**config.mk**
```make
export PLATFORM = ihp-sg13g2
export DESIGN_NAME = bit_deserializer_flat
export DESIGN_NICKNAME = d
export VERILOG_FILES = /design/src/rtl/deser_pkg.sv /design/src/rtl/bit_deserializer_if.sv /design/src/rtl/bit_deserializer_sync_fifo.sv /design/src/rtl/bit_deserializer.sv /design/src/flat_wrapper.sv
export SDC_FILE = /design/constraint.sdc
export NUM_CORES = 1
export LEC_CHECK = 0
export BUFFER_PORTS_ARGS = -buffer_cell sg13g2_buf_2
export CAP_MARGIN = 0
export CORE_MARGIN = 22
export CORE_UTILIZATION = 57
export DETAILED_ROUTE_END_ITERATION = 10
export HOLD_SLACK_MARGIN = 0.08
export PLACE_DENSITY = 0.81
export SLEW_MARGIN = 20
export SYNTH_ARGS = -nofsm -noshare
export SYNTH_HDL_FRONTEND = slang
export SYNTH_SLANG_ARGS = --single-unit
```
**constraint.sdc**
```tcl
create_clock -name clk -period 1.8 [get_ports clk]
set_input_delay 0.45 -clock clk [delete_from_list [all_inputs] [get_ports clk]]
set_output_delay 0.45 -clock clk [all_outputs]
set_load 0.02 [all_outputs]
```
**src/rtl/deser_pkg.sv**
```systemverilog
// Shared types and width helpers for the bit deserializer slice.
package deser_pkg;

    // Default word width and the matching bit-counter width.
    localparam int unsigned DEF_WIDTH = 8;
    localparam int unsigned CNT_W     = $clog2(DEF_WIDTH);

    typedef enum logic [0:0] {
        IDLE  = 1'b0,
        ACCUM = 1'b1
    } state_e;

    // Width needed to hold 0..depth inclusive.
    function automatic int unsigned fill_w(input int unsigned depth);
        return $clog2(depth) + 1;
    endfunction

    // Width of a counter running 0..width-1 (at least one bit).
    function automatic int unsigned cnt_w(input int unsigned width);
        return (width > 1) ? $clog2(width) : 1;
    endfunction

endpackage

```
**src/rtl/bit_deserializer_if.sv**
```systemverilog
// Valid/ready word interface between the deserializer and the parallel datapath.
interface bit_deserializer_if #(
    parameter int unsigned WIDTH = 8
) ();

    logic [WIDTH-1:0] word_out;
    logic             word_valid;
    logic             word_ready;

    modport master (
        output word_out,
        output word_valid,
        input  word_ready
    );

    modport slave (
        input  word_out,
        input  word_valid,
        output word_ready
    );

endinterface

```
**src/rtl/bit_deserializer_sync_fifo.sv**
```systemverilog
// Small synchronous FIFO with push/pop, full/empty flags and an occupancy count.
// A push while full is accepted only when a pop frees the head slot on the same edge.
module sync_fifo
    import deser_pkg::*;
#(
    parameter int unsigned WIDTH = 8,
    parameter int unsigned DEPTH = 2
) (
    input  logic                       clk,
    input  logic                       rst,
    input  logic                       push_i,
    input  logic [WIDTH-1:0]           wdata_i,
    input  logic                       pop_i,
    output logic [WIDTH-1:0]           rdata_o,
    output logic                       full_o,
    output logic                       empty_o,
    output logic [fill_w(DEPTH)-1:0]   count_o
);

    localparam int unsigned PtrW = $clog2(DEPTH);
    localparam int unsigned CntW = fill_w(DEPTH);

    logic [WIDTH-1:0] mem_q [DEPTH];
    logic [PtrW-1:0]  wr_ptr_q;
    logic [PtrW-1:0]  rd_ptr_q;
    logic [CntW-1:0]  count_q;
    logic             do_push;
    logic             do_pop;

    assign full_o  = (count_q == CntW'(DEPTH));
    assign empty_o = (count_q == '0);
    assign count_o = count_q;
    // Head comes straight from storage; forced to zero when nothing is held.
    assign rdata_o = empty_o ? '0 : mem_q[rd_ptr_q];

    // Qualify push/pop against the current occupancy.
    always_comb begin
        do_pop  = pop_i && !empty_o;
        do_push = push_i && (!full_o || do_pop);
    end

    // Storage, pointers (wrap naturally since DEPTH is a power of two) and count.
    always_ff @(posedge clk) begin
        if (rst) begin
            for (int i = 0; i < int'(DEPTH); i++) begin
                mem_q[i] <= '0;
            end
            wr_ptr_q <= '0;
            rd_ptr_q <= '0;
            count_q  <= '0;
        end else begin
            if (do_push) begin
                mem_q[wr_ptr_q] <= wdata_i;
                wr_ptr_q        <= wr_ptr_q + PtrW'(1);
            end
            if (do_pop) begin
                rd_ptr_q <= rd_ptr_q + PtrW'(1);
            end
            unique case ({do_push, do_pop})
                2'b10:   count_q <= count_q + CntW'(1);
                2'b01:   count_q <= count_q - CntW'(1);
                default: count_q <= count_q;
            endcase
        end
    end

endmodule

```
**src/rtl/bit_deserializer.sv**
```systemverilog
// Serial-to-parallel converter: undoes the upstream inversion, packs bits into
// WIDTH-bit words and buffers them in a FIFO behind a valid/ready interface.
module bit_deserializer
    import deser_pkg::*;
#(
    parameter int unsigned WIDTH     = 8,
    parameter int unsigned DEPTH     = 2,
    parameter bit          MSB_FIRST = 1'b1,
    parameter bit          INVERT_IN = 1'b1
) (
    input  logic                     clk,
    input  logic                     rst,
    input  logic                     bit_in,
    input  logic                     bit_valid,
    bit_deserializer_if.master       out_if,
    output logic                     overflow,
    input  logic                     overflow_clr,
    output logic [fill_w(DEPTH)-1:0] fill_level,
    output logic                     busy
);

    localparam int unsigned CntW = cnt_w(WIDTH);

    state_e           state_q;
    logic [CntW-1:0]  cnt_q;
    logic [WIDTH-1:0] sr_q;
    logic [WIDTH-1:0] sr_d;
    logic             overflow_q;
    logic             eff_bit;
    logic             word_done;
    logic             fifo_full;
    logic             fifo_empty;
    logic             pop;
    logic             drop;

    // Next shift-register value and word-completion / drop decisions.
    always_comb begin
        eff_bit = bit_in ^ INVERT_IN;
        if (MSB_FIRST) begin
            sr_d = {sr_q[WIDTH-2:0], eff_bit};
        end else begin
            sr_d = {eff_bit, sr_q[WIDTH-1:1]};
        end
        word_done = bit_valid && (cnt_q == CntW'(WIDTH - 1));
        pop       = !fifo_empty && out_if.word_ready;
        // A full FIFO only accepts the new word if the head leaves on this edge.
        drop      = word_done && fifo_full && !pop;
    end

    // Accumulation FSM, bit counter, shifter and sticky overflow flag.
    always_ff @(posedge clk) begin
        if (rst) begin
            state_q    <= IDLE;
            cnt_q      <= '0;
            sr_q       <= '0;
            overflow_q <= 1'b0;
        end else begin
            if (bit_valid) begin
                sr_q <= sr_d;
                if (word_done) begin
                    cnt_q   <= '0;
                    state_q <= IDLE;
                end else begin
                    cnt_q   <= cnt_q + CntW'(1);
                    state_q <= ACCUM;
                end
            end
            if (drop) begin
                overflow_q <= 1'b1;
            end else if (overflow_clr) begin
                overflow_q <= 1'b0;
            end
        end
    end

    sync_fifo #(
        .WIDTH (WIDTH),
        .DEPTH (DEPTH)
    ) u_fifo (
        .clk     (clk),
        .rst     (rst),
        .push_i  (word_done),
        .wdata_i (sr_d),
        .pop_i   (out_if.word_ready),
        .rdata_o (out_if.word_out),
        .full_o  (fifo_full),
        .empty_o (fifo_empty),
        .count_o (fill_level)
    );

    assign out_if.word_valid = !fifo_empty;
    assign overflow          = overflow_q;
    assign busy              = (state_q == ACCUM);

endmodule

```
**src/flat_wrapper.sv**
```systemverilog
// flat-port wrapper written by rule: the top's interface ports become plain ports
module bit_deserializer_flat import deser_pkg::*;
#(
    parameter int unsigned WIDTH     = 8,
    parameter int unsigned DEPTH     = 2,
    parameter bit          MSB_FIRST = 1'b1,
    parameter bit          INVERT_IN = 1'b1
)
  (clk, rst, bit_in, bit_valid, overflow, overflow_clr, fill_level, busy, out_if_word_out, out_if_word_valid, out_if_word_ready);
  bit_deserializer_if #(.WIDTH(WIDTH)) out_if_i ();
  input  logic clk;
  input  logic rst;
  input  logic bit_in;
  input  logic bit_valid;
  output logic overflow;
  input  logic overflow_clr;
  output logic [fill_w(DEPTH)-1:0] fill_level;
  output logic busy;
  output wire logic [$bits(out_if_i.word_out)-1:0] out_if_word_out;
  output wire logic [$bits(out_if_i.word_valid)-1:0] out_if_word_valid;
  input wire logic [$bits(out_if_i.word_ready)-1:0] out_if_word_ready;
  assign out_if_word_out = out_if_i.word_out;
  assign out_if_word_valid = out_if_i.word_valid;
  assign out_if_i.word_ready = out_if_word_ready;
  bit_deserializer #(.WIDTH(WIDTH), .DEPTH(DEPTH), .MSB_FIRST(MSB_FIRST), .INVERT_IN(INVERT_IN)) u_core (.clk(clk), .rst(rst), .bit_in(bit_in), .bit_valid(bit_valid), .out_if(out_if_i), .overflow(overflow), .overflow_clr(overflow_clr), .fill_level(fill_level), .busy(busy));
endmodule
```
==> results of run 1 <==
sequential cells by signal (all words and copies together), names as in the netlist, named ones only:
| name | count |
|---|---|
| u_core.busy | 1 |
| u_core.cnt_q | 3 |
| u_core.overflow | 1 |
| u_core.sr_q | 7 |
| u_core.u_fifo.count_o | 2 |
| u_core.u_fifo.mem_q | 16 |
| u_core.u_fifo.rd_ptr_q | 1 |
| u_core.u_fifo.wr_ptr_q | 1 |
area by class of cell:
type                            count  area [µm²]
Clock buffer                        9         131
Multi-Input combinational cell    123        1250
Fill cell                         230        1350
Sequential cell                    33        1620
Tie cell                           33         240
Inverter                            3        16.3
Timing Repair Buffer               31         258
Clock inverter                      7        38.1
worst paths after layout:
| path | end | slack (ps) | cells after the start |
|---|---|---|---|
| worst max-delay path | out_if_word_out[0] | 300 | 5 |
| worst min-delay path | u_core.busy | 300 | 2 |
| worst max register to register | u_core.u_fifo.mem_q[0][3] | 680 | 4 |
| worst min register to register | u_core.busy | 300 | 2 |
through the flow:
step	instance area [µm²]	total power [mW]	worst slack, ps
finish	3550	1.43	302
floorplan	3220	1.05	410
CTS	3550	1.43	291
detailed placement	3380	1.06	373
global placement	3380	1.06	413
global route	3550	1.47	192
critical path, delay by kind of cell, from the launching register on:
family	cells	cell delay, ps
AO/OA/AOI/OAI	1	100
AND/OR/NAND/NOR	1	80
flip-flops	1	210
buffers and inverters	3	440
kinds of logic (layout without fill, tap and decap cells):
kind of cell | Yosys count | after routing | share of synthesized area, %
other | 1 | 33 | 0.243
xor gates and xnor gates | 6 | 6 | 2.91
buffers and inverters | 13 | 50 | 3.76
DFF | 33 | 33 | 54.1
AOI/OAI and AO/OA | 20 | 20 | 6.19
and+or+nand+nor | 81 | 81 | 23.1
muxes | 16 | 16 | 9.71
routing by layer:
metal	GRT usage [%]	routed length (µm)	part of all wire (%)
Metal4	0	117	2.5
Metal2	15.0	2720	58
Metal5	0	0	0
Metal3	7.39	1880	40
cell usage after synthesis:
| cell | count | share of area, % |
|---|---|---|
| or2_1 | 1 | 0.30 |
| nor3_1 | 2 | 0.61 |
| buf_4 | 1 | 0.49 |
| inv_1 | 3 | 0.55 |
| xor2_1 | 2 | 0.97 |
| nor4_1 | 1 | 0.36 |
| nand4_1 | 1 | 0.36 |
| and3_1 | 2 | 0.85 |
| buf_8 | 1 | 0.79 |
| dfrbpq_1 | 33 | 54 |
| xnor2_1 | 4 | 1.9 |
| o21ai_1 | 2 | 0.61 |
| mux2_1 | 16 | 9.7 |
| nor2_1 | 15 | 3.6 |
| nand3_1 | 2 | 0.61 |
| nand2b_1 | 15 | 4.6 |
| a21oi_1 | 17 | 5.2 |
| buf_1 | 8 | 1.9 |
| a21o_1 | 1 | 0.43 |
| nor2_2 | 1 | 0.36 |
| nand2_1 | 17 | 4.1 |
| nor2b_1 | 24 | 7.3 |
| tiehi | 1 | 0.24 |
report_power, final:
group	internal [mW]	switching, mW
clock network	0.195	0.181
registers	1.00	0.00453
logic	0.0158	0.0290
==> metrics, run 1 <==
status=completed; synthesis-to-finish area growth=18.8%; via/cell ratio=5.23; YS warnings=1; Relative slew margins=89.7%; Post-CTS Setup Repair Bufs=0; post-synthesis cell count=170; Worst Setup Start Kind=register; WP data required=around 1400 ps; maximum VDD drop=2.42 mV; Mapped Avg Cell Area=17.6 µm²; Die Height=around 120 µm; Starting Density=61.0%; fin. max-slew vios=0; Resized cells post-CTS=0; leak pwr=between 100 and 150 nW; max-fanout violation count=0; CTS tree=done; sequential area share after synthesis=~54%; Die Area=roughly 14,000 µm²; grt ovf=0; RSZ-0062 raised after global routing=false; most frequent cells in the layout=dfrbpq_1 (33), tiehi (33), nor2b_1 (24), buf_2 (18); CP cell instances=buf_1 -> buf_1 -> nand2_1 -> a21oi_1 -> buf_2; Final Hold Vio Count=0; reg-to-reg startpoint=u_core.cnt_q[0]; drt wl/cell=between 15 and 20 µm; Worst-Skew Late Latency=220 ps; maxcap violations=0; CTS clk-pin slew, worst paths=40 ps; routability cong.=0.484; Final Util=72.5%; vias in the first global route=1,317; Slowest cell on crit path=dfrbpq_1; Die W=116 µm; placed insts=between 200 and 250; global-route wire length before repair=~8 mm; Core Area=around 4900 µm²; Nets=240; clock sinks=33; Worst Path Max Fanout=8; Num CTS Buffers=9; hpwl dp=3.56 mm; PD cells=about 400 nW/µm²; starting DRC count in detailed routing=89; # DRC=0; pin count of the biggest net entering global routing=9; final period utilization=83.2%; number of H-tree levels=3; Worst Skew=4.54 ps; Final Setup Violations=0; fmax=668 MHz; row count=18; antenna viol nets, final=0; Syn Std Cell Area=2990 µm²; routed wire length=approximately 4.7 mm; PortBufs=18; CTS root buf=buf_4; Finished Layout Cells=about 240; worst min-delay path startpoint=u_core.busy; initial antenna violation count=0; deepest clock path buffer count=2; worst hold slack=about 300 ps; hold buffers post-CTS=0; layout cell share with drive strength beyond 1=11.7%; Well-Tap Cells=0; Period minus WS final=1500 ps; CP Data Arrival Time=1050 ps; n_diodes=0; Netlist cell types=23; I/O pins=19; Worst path most repeated cell=buf_1; crit path kind=register to primary output; Pre-antenna DRT Iters=4; HP Class=register to register; Slew @ Worst Pin=~260 ps; Yosys reg bits=33; Post-Route Setup TNS=0 ps; GR Util All Layers=5.36%; CP Capture Type=primary output; routed via count=1,251; Max stage delay on crit path=210 ps
Note: power is estimated with default switching activity, not from simulation.
==> run 2: changes to the inputs <==
--- a/config.mk
+++ b/config.mk
@@ -8,10 +8,10 @@
 export BUFFER_PORTS_ARGS = -buffer_cell sg13g2_buf_2
 export CAP_MARGIN = 0
 export CORE_MARGIN = 22
-export CORE_UTILIZATION = 57
+export CORE_UTILIZATION = 52
 export DETAILED_ROUTE_END_ITERATION = 10
 export HOLD_SLACK_MARGIN = 0.08
-export PLACE_DENSITY = 0.81
+export PLACE_DENSITY = 0.78
 export SLEW_MARGIN = 20
 export SYNTH_ARGS = -nofsm -noshare
 export SYNTH_HDL_FRONTEND = slang
==> constraint.sdc (replaced) <==
create_clock -name clk -period 1.2 [get_ports clk]
set_input_delay 0.3 -clock clk [delete_from_list [all_inputs] [get_ports clk]]
set_output_delay 0.3 -clock clk [all_outputs]
set_load 0.02 [all_outputs]
==> run 2 against run 1 <==
Net effect:
- register-to-register slack got worse by 560 ps
- via count down 1.8%
- largest cell class unchanged
- die area increased by 5.9%
- hold slack got worse by 12 ps
- cell count up 1.3%
==> metrics, run 2 (same netlist as run 1, synthesis figures left out) <==
status=completed (unchanged); Pwr Total=2.13 mW (was 1.43 mW); Num CTS Buffers=9 (unchanged); wire length on Metal2=2.78 mm (was 2.72 mm); Seq pwr share=70.8% (was 70.5%); pin count of the biggest net entering global routing=9 (unchanged); deepest clock path buffer count=2 (unchanged); Slowest cell on crit path=dfrbpq_2 (was dfrbpq_1); DP Worst Slack=-17.7 ps (was 373 ps); synthesis-to-finish area growth=20.8% (was 18.8%); commonest non-fill, non-tap cell in the layout=tiehi; PD cells=590 nW/µm² (was 402 nW/µm²); max FFs per register=16 (unchanged); vias in the first global route=1,319 (was 1,317); Max stage delay on crit path=210 ps (about the same); Starting Density=55.2% (was 61.0%); via/cell ratio=5.07 (was 5.23); drt wl/cell=19.0 µm (was 19.8 µm); Die W=120 µm (was 116 µm); CP Capture Type=primary output (unchanged); Largest regs=u_core.u_fifo.mem_q x16, u_core.sr_q x7, u_core.cnt_q x3 (unchanged); Worst-Skew Late Latency=220 ps (about the same); n_diodes=0 (unchanged); crit path kind=register to primary output (unchanged); Clock Power Share=26.1% (was 26.4%); antenna viol nets, final=0 (unchanged); final period utilization=93.2%; number of H-tree levels=3 (unchanged); CTS root buf=buf_4 (unchanged); Post-CTS Setup Repair Bufs=0 (unchanged); Worst Setup Slack, final=81.1 ps (was 302 ps); hpwl dp=3.61 mm (was 3.56 mm); grt ovf=0 (unchanged); routability cong.=0.464 (was 0.484); most frequent cells in the layout=tiehi (33), dfrbpq_1 (31), nor2b_1 (24), buf_2 (18) (was dfrbpq_1 (33), tiehi (33), nor2b_1 (24), buf_2 (18)); max-fanout violation count=0 (unchanged); CTS clk-pin slew, worst paths=40 ps (about the same); Biggest register=u_core.u_fifo.mem_q (unchanged); Worst Path Max Fanout=6 (was 8); fin. max-slew vios=0 (unchanged); placed insts=226 (was 223); cell family with most CP delay=buffers and inverters (unchanged); CP cell instances=buf_1 -> nand2b_1 -> a21oi_1 -> buf_2 (was buf_1 -> buf_1 -> nand2_1 -> a21oi_1 -> buf_2); clock sinks=33 (unchanged); # DRC=0 (unchanged); CTS tree=done (unchanged); I/O pins=19 (unchanged); Final Util=66.7% (was 72.5%); total length of routed Metal3 wires=1.75 mm (was 1.88 mm); starting DRC count in detailed routing=43 (was 89); Metal4 routed WL=67 µm (was 117 µm); WP buf/inv=2 (was 3); routed wire length=4.60 mm (was 4.73 mm); Final Hold Vio Count=0 (unchanged); switching power=313 µW (was 215 µW); Comb power frac=3.1% (was 3.2%); WP data required=900 ps (was 1350 ps); Well-Tap Cells=0 (unchanged); maxcap violations=0 (unchanged); row count=19 (was 18); Slew @ Worst Pin=206 ps (was 259 ps); routed via count=1,228 (was 1,251); Finished Layout Cells=242 (was 239); Die Height=120 µm (was 116 µm); RSZ-0062 raised after global routing=false (unchanged); CP Data Arrival Time=820 ps (was 1050 ps); Worst Setup Start Kind=register (unchanged); Worst Skew=4.19 ps (was 4.54 ps); Sw Share=14.7% (was 15.1%); Period minus WS final=about 1100 ps; design internal power=1.82 mW (was 1.21 mW); hold buffers post-CTS=0 (unchanged); Die Area=14,400 µm² (was 13,600 µm²); fmax=894 MHz; leak pwr=128 nW (was 102 nW); Pre-antenna DRT Iters=4 (unchanged); layout cell share with drive strength beyond 1=14.0% (was 11.7%); Nets=243 (was 240); GR Util All Layers=4.86% (was 5.36%); Relative slew margins=91.8% (was 89.7%); Core Area=5410 µm² (was 4900 µm²); HP Class=input pin to register (was register to register); PortBufs=18 (unchanged); global-route wire length before repair=7.56 mm (was 7.99 mm); initial antenna violation count=0 (unchanged); highest metal used=Metal4 (unchanged); Final Setup Violations=0 (unchanged); maximum VDD drop=3.45 mV (was 2.42 mV)
[run 2: changes by cell type in the layout (fill, tap and decap cells not counted), sizes merged]
cell / change
buf: +3
[run 2: final timing paths]
check,start,endpoint,slack (ps),cells past startpoint
worst max-delay path,register,out_if_word_out[5],80,4
worst min-delay path,bit_in,u_core.sr_q[0],290,4
worst max register to register,u_core.cnt_q[1],u_core.u_fifo.mem_q[1][1],120,4
worst min register to register,u_core.sr_q[6],u_core.sr_q[6],310,2
[run 2: per-stage QoR]
step,area [µm²],setup TNS [ps],hold slack [ps]
after floorplan,3240,-313,280
after global placement,3420,0,291
after detailed placement,3420,-24.4,298
after CTS,3590,0,282
after global routing,3610,0,275
final,3610,0,288
[run 2: repair_timing]
item	in CTS	in global routing
setup endpoints to repair	8	8
gates resized for setup	2	5
hold endpoints to repair	0	0
[run 2: cell type report]
class / instances / area (µm²)
timing repair buffer: 34 / 310
multi-input combinational: 123 / 1260
clock inverter: 7 / 38.1
fill: 272 / 1800
sequential: 33 / 1620
clock buffer: 9 / 131
tie: 33 / 240
inverter: 3 / 16.3
[run 2: worst min-delay path: cells and delay by family]
kind	cells	cell delay (ps)
AOI/OAI and AO/OA	1	40
buffers and inverters	1	60
and+or+nand+nor	2	80
[run 2: power groups by stage]
| stage | clock, mW | sequential [mW] | combinational, mW |
|---|---|---|---|
| 2_1_floorplan | 0 | 1.52 | 0.0509 |
| 4_1_cts | 0.575 | 1.51 | 0.0652 |
| 6_report | 0.556 | 1.51 | 0.0667 |
| 3_5_place_dp | 0 | 1.53 | 0.0649 |
| 5_1_grt | 0.620 | 1.51 | 0.0765 |
| 3_3_place_gp | 0 | 1.52 | 0.0634 |
[run 2: routing by layer]
layer	vias up	GRT usage [%]
Metal3	13	6.68
Metal2	532	13.7
Metal5	-	0
Metal4	0	0
Metal1	683	-
==> run 3: changes to the inputs <==
--- a/config.mk
+++ b/config.mk
@@ -5,13 +5,14 @@
 export SDC_FILE = /design/constraint.sdc
 export NUM_CORES = 1
 export LEC_CHECK = 0
+export ABC_AREA = 1
 export BUFFER_PORTS_ARGS = -buffer_cell sg13g2_buf_2
 export CAP_MARGIN = 0
 export CORE_MARGIN = 22
-export CORE_UTILIZATION = 52
+export CORE_UTILIZATION = 51
 export DETAILED_ROUTE_END_ITERATION = 10
 export HOLD_SLACK_MARGIN = 0.08
-export PLACE_DENSITY = 0.78
+export PLACE_DENSITY = 0.77
 export SLEW_MARGIN = 20
 export SYNTH_ARGS = -nofsm -noshare
 export SYNTH_HDL_FRONTEND = slang
==> run 3 against run 2 <==
Net effect:
- worst setup slack worse by 33 ps
- cell count is 2.9% higher
- sequential share of layout area is 2.0 points higher
- via count is 3.2% higher
- total power is 0.65% higher
- flip-flop and latch count stayed put
- clock-buffer cell count stayed put
- routed wire length is 1.3% higher
- non-clock buffer count is 4 higher
- clock skew hardly changed
- sequential power hardly changed
- hold slack worse by 38 ps
- largest cell class unchanged
==> metrics, run 3 <==
HP Class=input pin to register (unchanged); r2r worst-path depth=7 (was 4); xor and xnor area share after synthesis=0% (was 2.91%); hpwl dp=3.48 mm (was 3.61 mm); sequential area share after synthesis=58.3% (was 54.1%); reg-to-reg startpoint=u_core.cnt_q[0] (was u_core.cnt_q[1]); Mapped Avg Cell Area=16.3 µm² (was 17.6 µm²); Seq pwr share=70.8% (about the same); maximum VDD drop=3.56 mV (was 3.45 mV); Area contributors post-synth=dfrbpq_1 (58%), o21ai_1 (11%), nand3_1 (6.5%), a21oi_1 (6.2%), inv_1 (4.7%) (was dfrbpq_1 (54%), mux2_1 (9.7%), nor2b_1 (7.3%), a21oi_1 (5.2%), nand2b_1 (4.6%)); Metal4 routed WL=70 µm (was 67 µm); post-synthesis cell count=170 (unchanged); Worst Skew=4.13 ps (was 4.19 ps); switching power=324 µW (was 313 µW); deepest clock path buffer count=2 (unchanged); GR Util All Layers=4.97% (was 4.86%); drt wl/cell=18.7 µm (was 19.0 µm); CP Launch Point=u_core.u_fifo.count_o[1]; Clock Power Share=26.0% (was 26.1%); Largest regs=u_core.u_fifo.mem_q x16, u_core.sr_q x7, u_core.cnt_q x3 (unchanged); Comb power frac=3.2% (was 3.1%); final period utilization=96.0% (was 93.2%); reg2reg end=u_core.u_fifo.mem_q[0][1] (was u_core.u_fifo.mem_q[1][1]); post-synth top area share=58.3% (was 54.1%); Sw Share=15.1% (was 14.7%); crit path kind=register to primary output (unchanged); PortBufs=18 (unchanged); post-synthesis compound-gate area fraction=17.4% (was 6.19%); Hold EP=u_core.overflow (was u_core.sr_q[0]); row count=19 (unchanged); I/O pins=19 (unchanged); Starting Density=52.5% (was 55.2%); FF-to-FF setup slack=130 ps (was 120 ps); vias in the first global route=1,284 (was 1,319); WHS Path Cells=2 (was 4); Final Setup Violations=0 (unchanged); n_diodes=0 (unchanged); fin. max-slew vios=0 (unchanged); CP Data Arrival Time=850 ps (was 820 ps); Period minus WS final=1150 ps (was 1120 ps); grt ovf=0 (unchanged); Yosys top cell by area=dfrbpq_1 (unchanged); Post-synth top cells=o21ai_1 (34), dfrbpq_1 (33), inv_1 (24) (was dfrbpq_1 (33), nor2b_1 (24), a21oi_1 (17), nand2_1 (17), mux2_1 (16)); Finished Layout Cells=249 (was 242); Relative slew margins=93.5% (was 91.8%); total length of routed Metal3 wires=1.94 mm (was 1.75 mm); Syn Std Cell Area=2770 µm² (was 2990 µm²); layout cell share with drive strength beyond 1=18.1% (was 14.0%); routed wire length=4.65 mm (was 4.60 mm); Yosys reg bits=33 (unchanged); Pre-antenna DRT Iters=4 (unchanged); Well-Tap Cells=0 (unchanged); Nets=250 (was 243); initial antenna violation count=0 (unchanged); CTS clk-pin slew, worst paths=40 ps (about the same); Final Hold Vio Count=0 (unchanged); Die Height=118 µm (was 120 µm); PD cells=620 nW/µm² (was 590 nW/µm²); synthesis-to-finish area growth=24.9% (was 20.8%); CTS root buf=buf_4 (unchanged); YS warnings=1 (unchanged); Slew @ Worst Pin=163 ps (was 206 ps); WP data required=900 ps (about the same); post-synthesis mux area share=0% (was 9.71%); Biggest register=u_core.u_fifo.mem_q (unchanged); Die W=118 µm (was 120 µm); placed insts=227 (was 226); clock sinks=33 (unchanged); Simple-Gate Fraction of Synth Area=16.2% (was 23.1%); starting DRC count in detailed routing=42 (was 43); pin count of the biggest net entering global routing=9 (unchanged); routed via count=1,267 (was 1,228); status=completed (unchanged); Num CTS Buffers=9 (unchanged); most frequent cells in the layout=o21ai_1 (34), tiehi (33), dfrbpq_1 (30), inv_1 (28) (was tiehi (33), dfrbpq_1 (31), nor2b_1 (24), buf_2 (18)); worst min-delay path startpoint=rst (was bit_in); Worst Path Max Fanout=8 (was 6); CP Capture Type=primary output (unchanged); Worst Setup Start Kind=register (unchanged); Core Area=5270 µm² (was 5410 µm²); Die Area=13,900 µm² (was 14,400 µm²); fmax=868 MHz (was 894 MHz); # DRC=0 (unchanged); maxcap violations=0 (unchanged); design internal power=1.82 mW (about the same); max FFs per register=16 (unchanged); number of H-tree levels=3 (unchanged); wire length on Metal2=2.65 mm (was 2.78 mm); leak pwr=127 nW (was 128 nW); largest family of logic cells by synthesized area=compound AO/OA/AOI/OAI gates (was simple AND/OR/NAND/NOR gates); antenna viol nets, final=0 (unchanged); commonest non-fill, non-tap cell in the layout=o21ai_1 (was tiehi); max-fanout violation count=0 (unchanged); global-route wire length before repair=7.43 mm (was 7.56 mm); Netlist cell types=20 (was 23); Worst-Skew Late Latency=220 ps (about the same); RSZ-0062 raised after global routing=true (was false); Post-Route Setup TNS=0 ps (unchanged); CTS tree=done (unchanged); most frequent cell after synthesis=o21ai_1 (was dfrbpq_1); via/cell ratio=5.09 (was 5.07); ys flop type=dfrbpq_1 (unchanged); Pwr Total=2.14 mW (was 2.13 mW); routability cong.=0.483 (was 0.464)
run 3: logic make-up after synthesis:
family | count (synthesis)
buf+inv | 32
simple gates | 51
other cells | 1
compound gates | 53
flops | 33
run 3: metal layers:
metal | global-route usage, % | vias to the layer above | part of all wire (%)
Metal1 | - | 711 | -
Metal4 | 0 | 0 | 1.5
Metal3 | 7.67 | 17 | 42
Metal5 | 0 | - | 0
Metal2 | 12.9 | 539 | 57
run 3: layout make-up:
cell class / count / area (µm²)
Timing Repair Buffer: 38 / 345
Fill cell: 284 / 1810
Sequential cell: 33 / 1620
Multi-Input combinational cell: 104 / 931
Clock buffer: 9 / 131
Inverter: 25 / 154
Clock inverter: 7 / 38.1
Tie cell: 33 / 240
run 3: stage by stage:
stage	setup slack, ps	util, %	area (µm²)	hold slack, ps
after detailed placement	-7.34	60.9	3210	279
after CTS	6.54	64.6	3410	239
after global routing	-31.6	65.6	3460	229
after global placement	46.5	60.9	3210	273
after floorplan	139	-	3000	263
final	47.8	65.6	3460	249
run 3: how the worst max path moves through the flow:
stage / slack (ps) / cells after the start / endpoint
global route: -30 / 6 / out_if_word_out[5]
global placement: 50 / 8 / u_core.u_fifo.mem_q[1][4]
finish: 50 / 6 / out_if_word_out[5]
CTS: 7 / 6 / out_if_word_out[5]
floorplan: 140 / 9 / u_core.u_fifo.mem_q[1][6]
detailed placement: -7 / 8 / u_core.u_fifo.mem_q[0][7]
run 3: power groups by stage:
stage	sequential [mW]	combinational (mW)	clock, mW
detailed placement	1.53	0.0672	0
floorplan	1.53	0.0465	0
CTS	1.52	0.0675	0.572
global route	1.52	0.0789	0.618
global placement	1.53	0.0657	0
finish	1.52	0.0688	0.558
run 3: worst max-delay path, cell delays in order, from the launching register on:
cell      delay (ps)
dfrbpq_2         210
inv_4             30
nand2_2           50
buf_8             90
o21ai_1           50
a21oi_1           80
buf_2            120
run 3: repair_timing:
| item | CTS | global route |
|---|---|---|
| setup endpoints to repair | 8 | 8 |
| resized for setup | 6 | 5 |
| setup buffers | 1 | 5 |
| pin swaps | 0 | 1 |
| hold buffers | 0 | 0 |
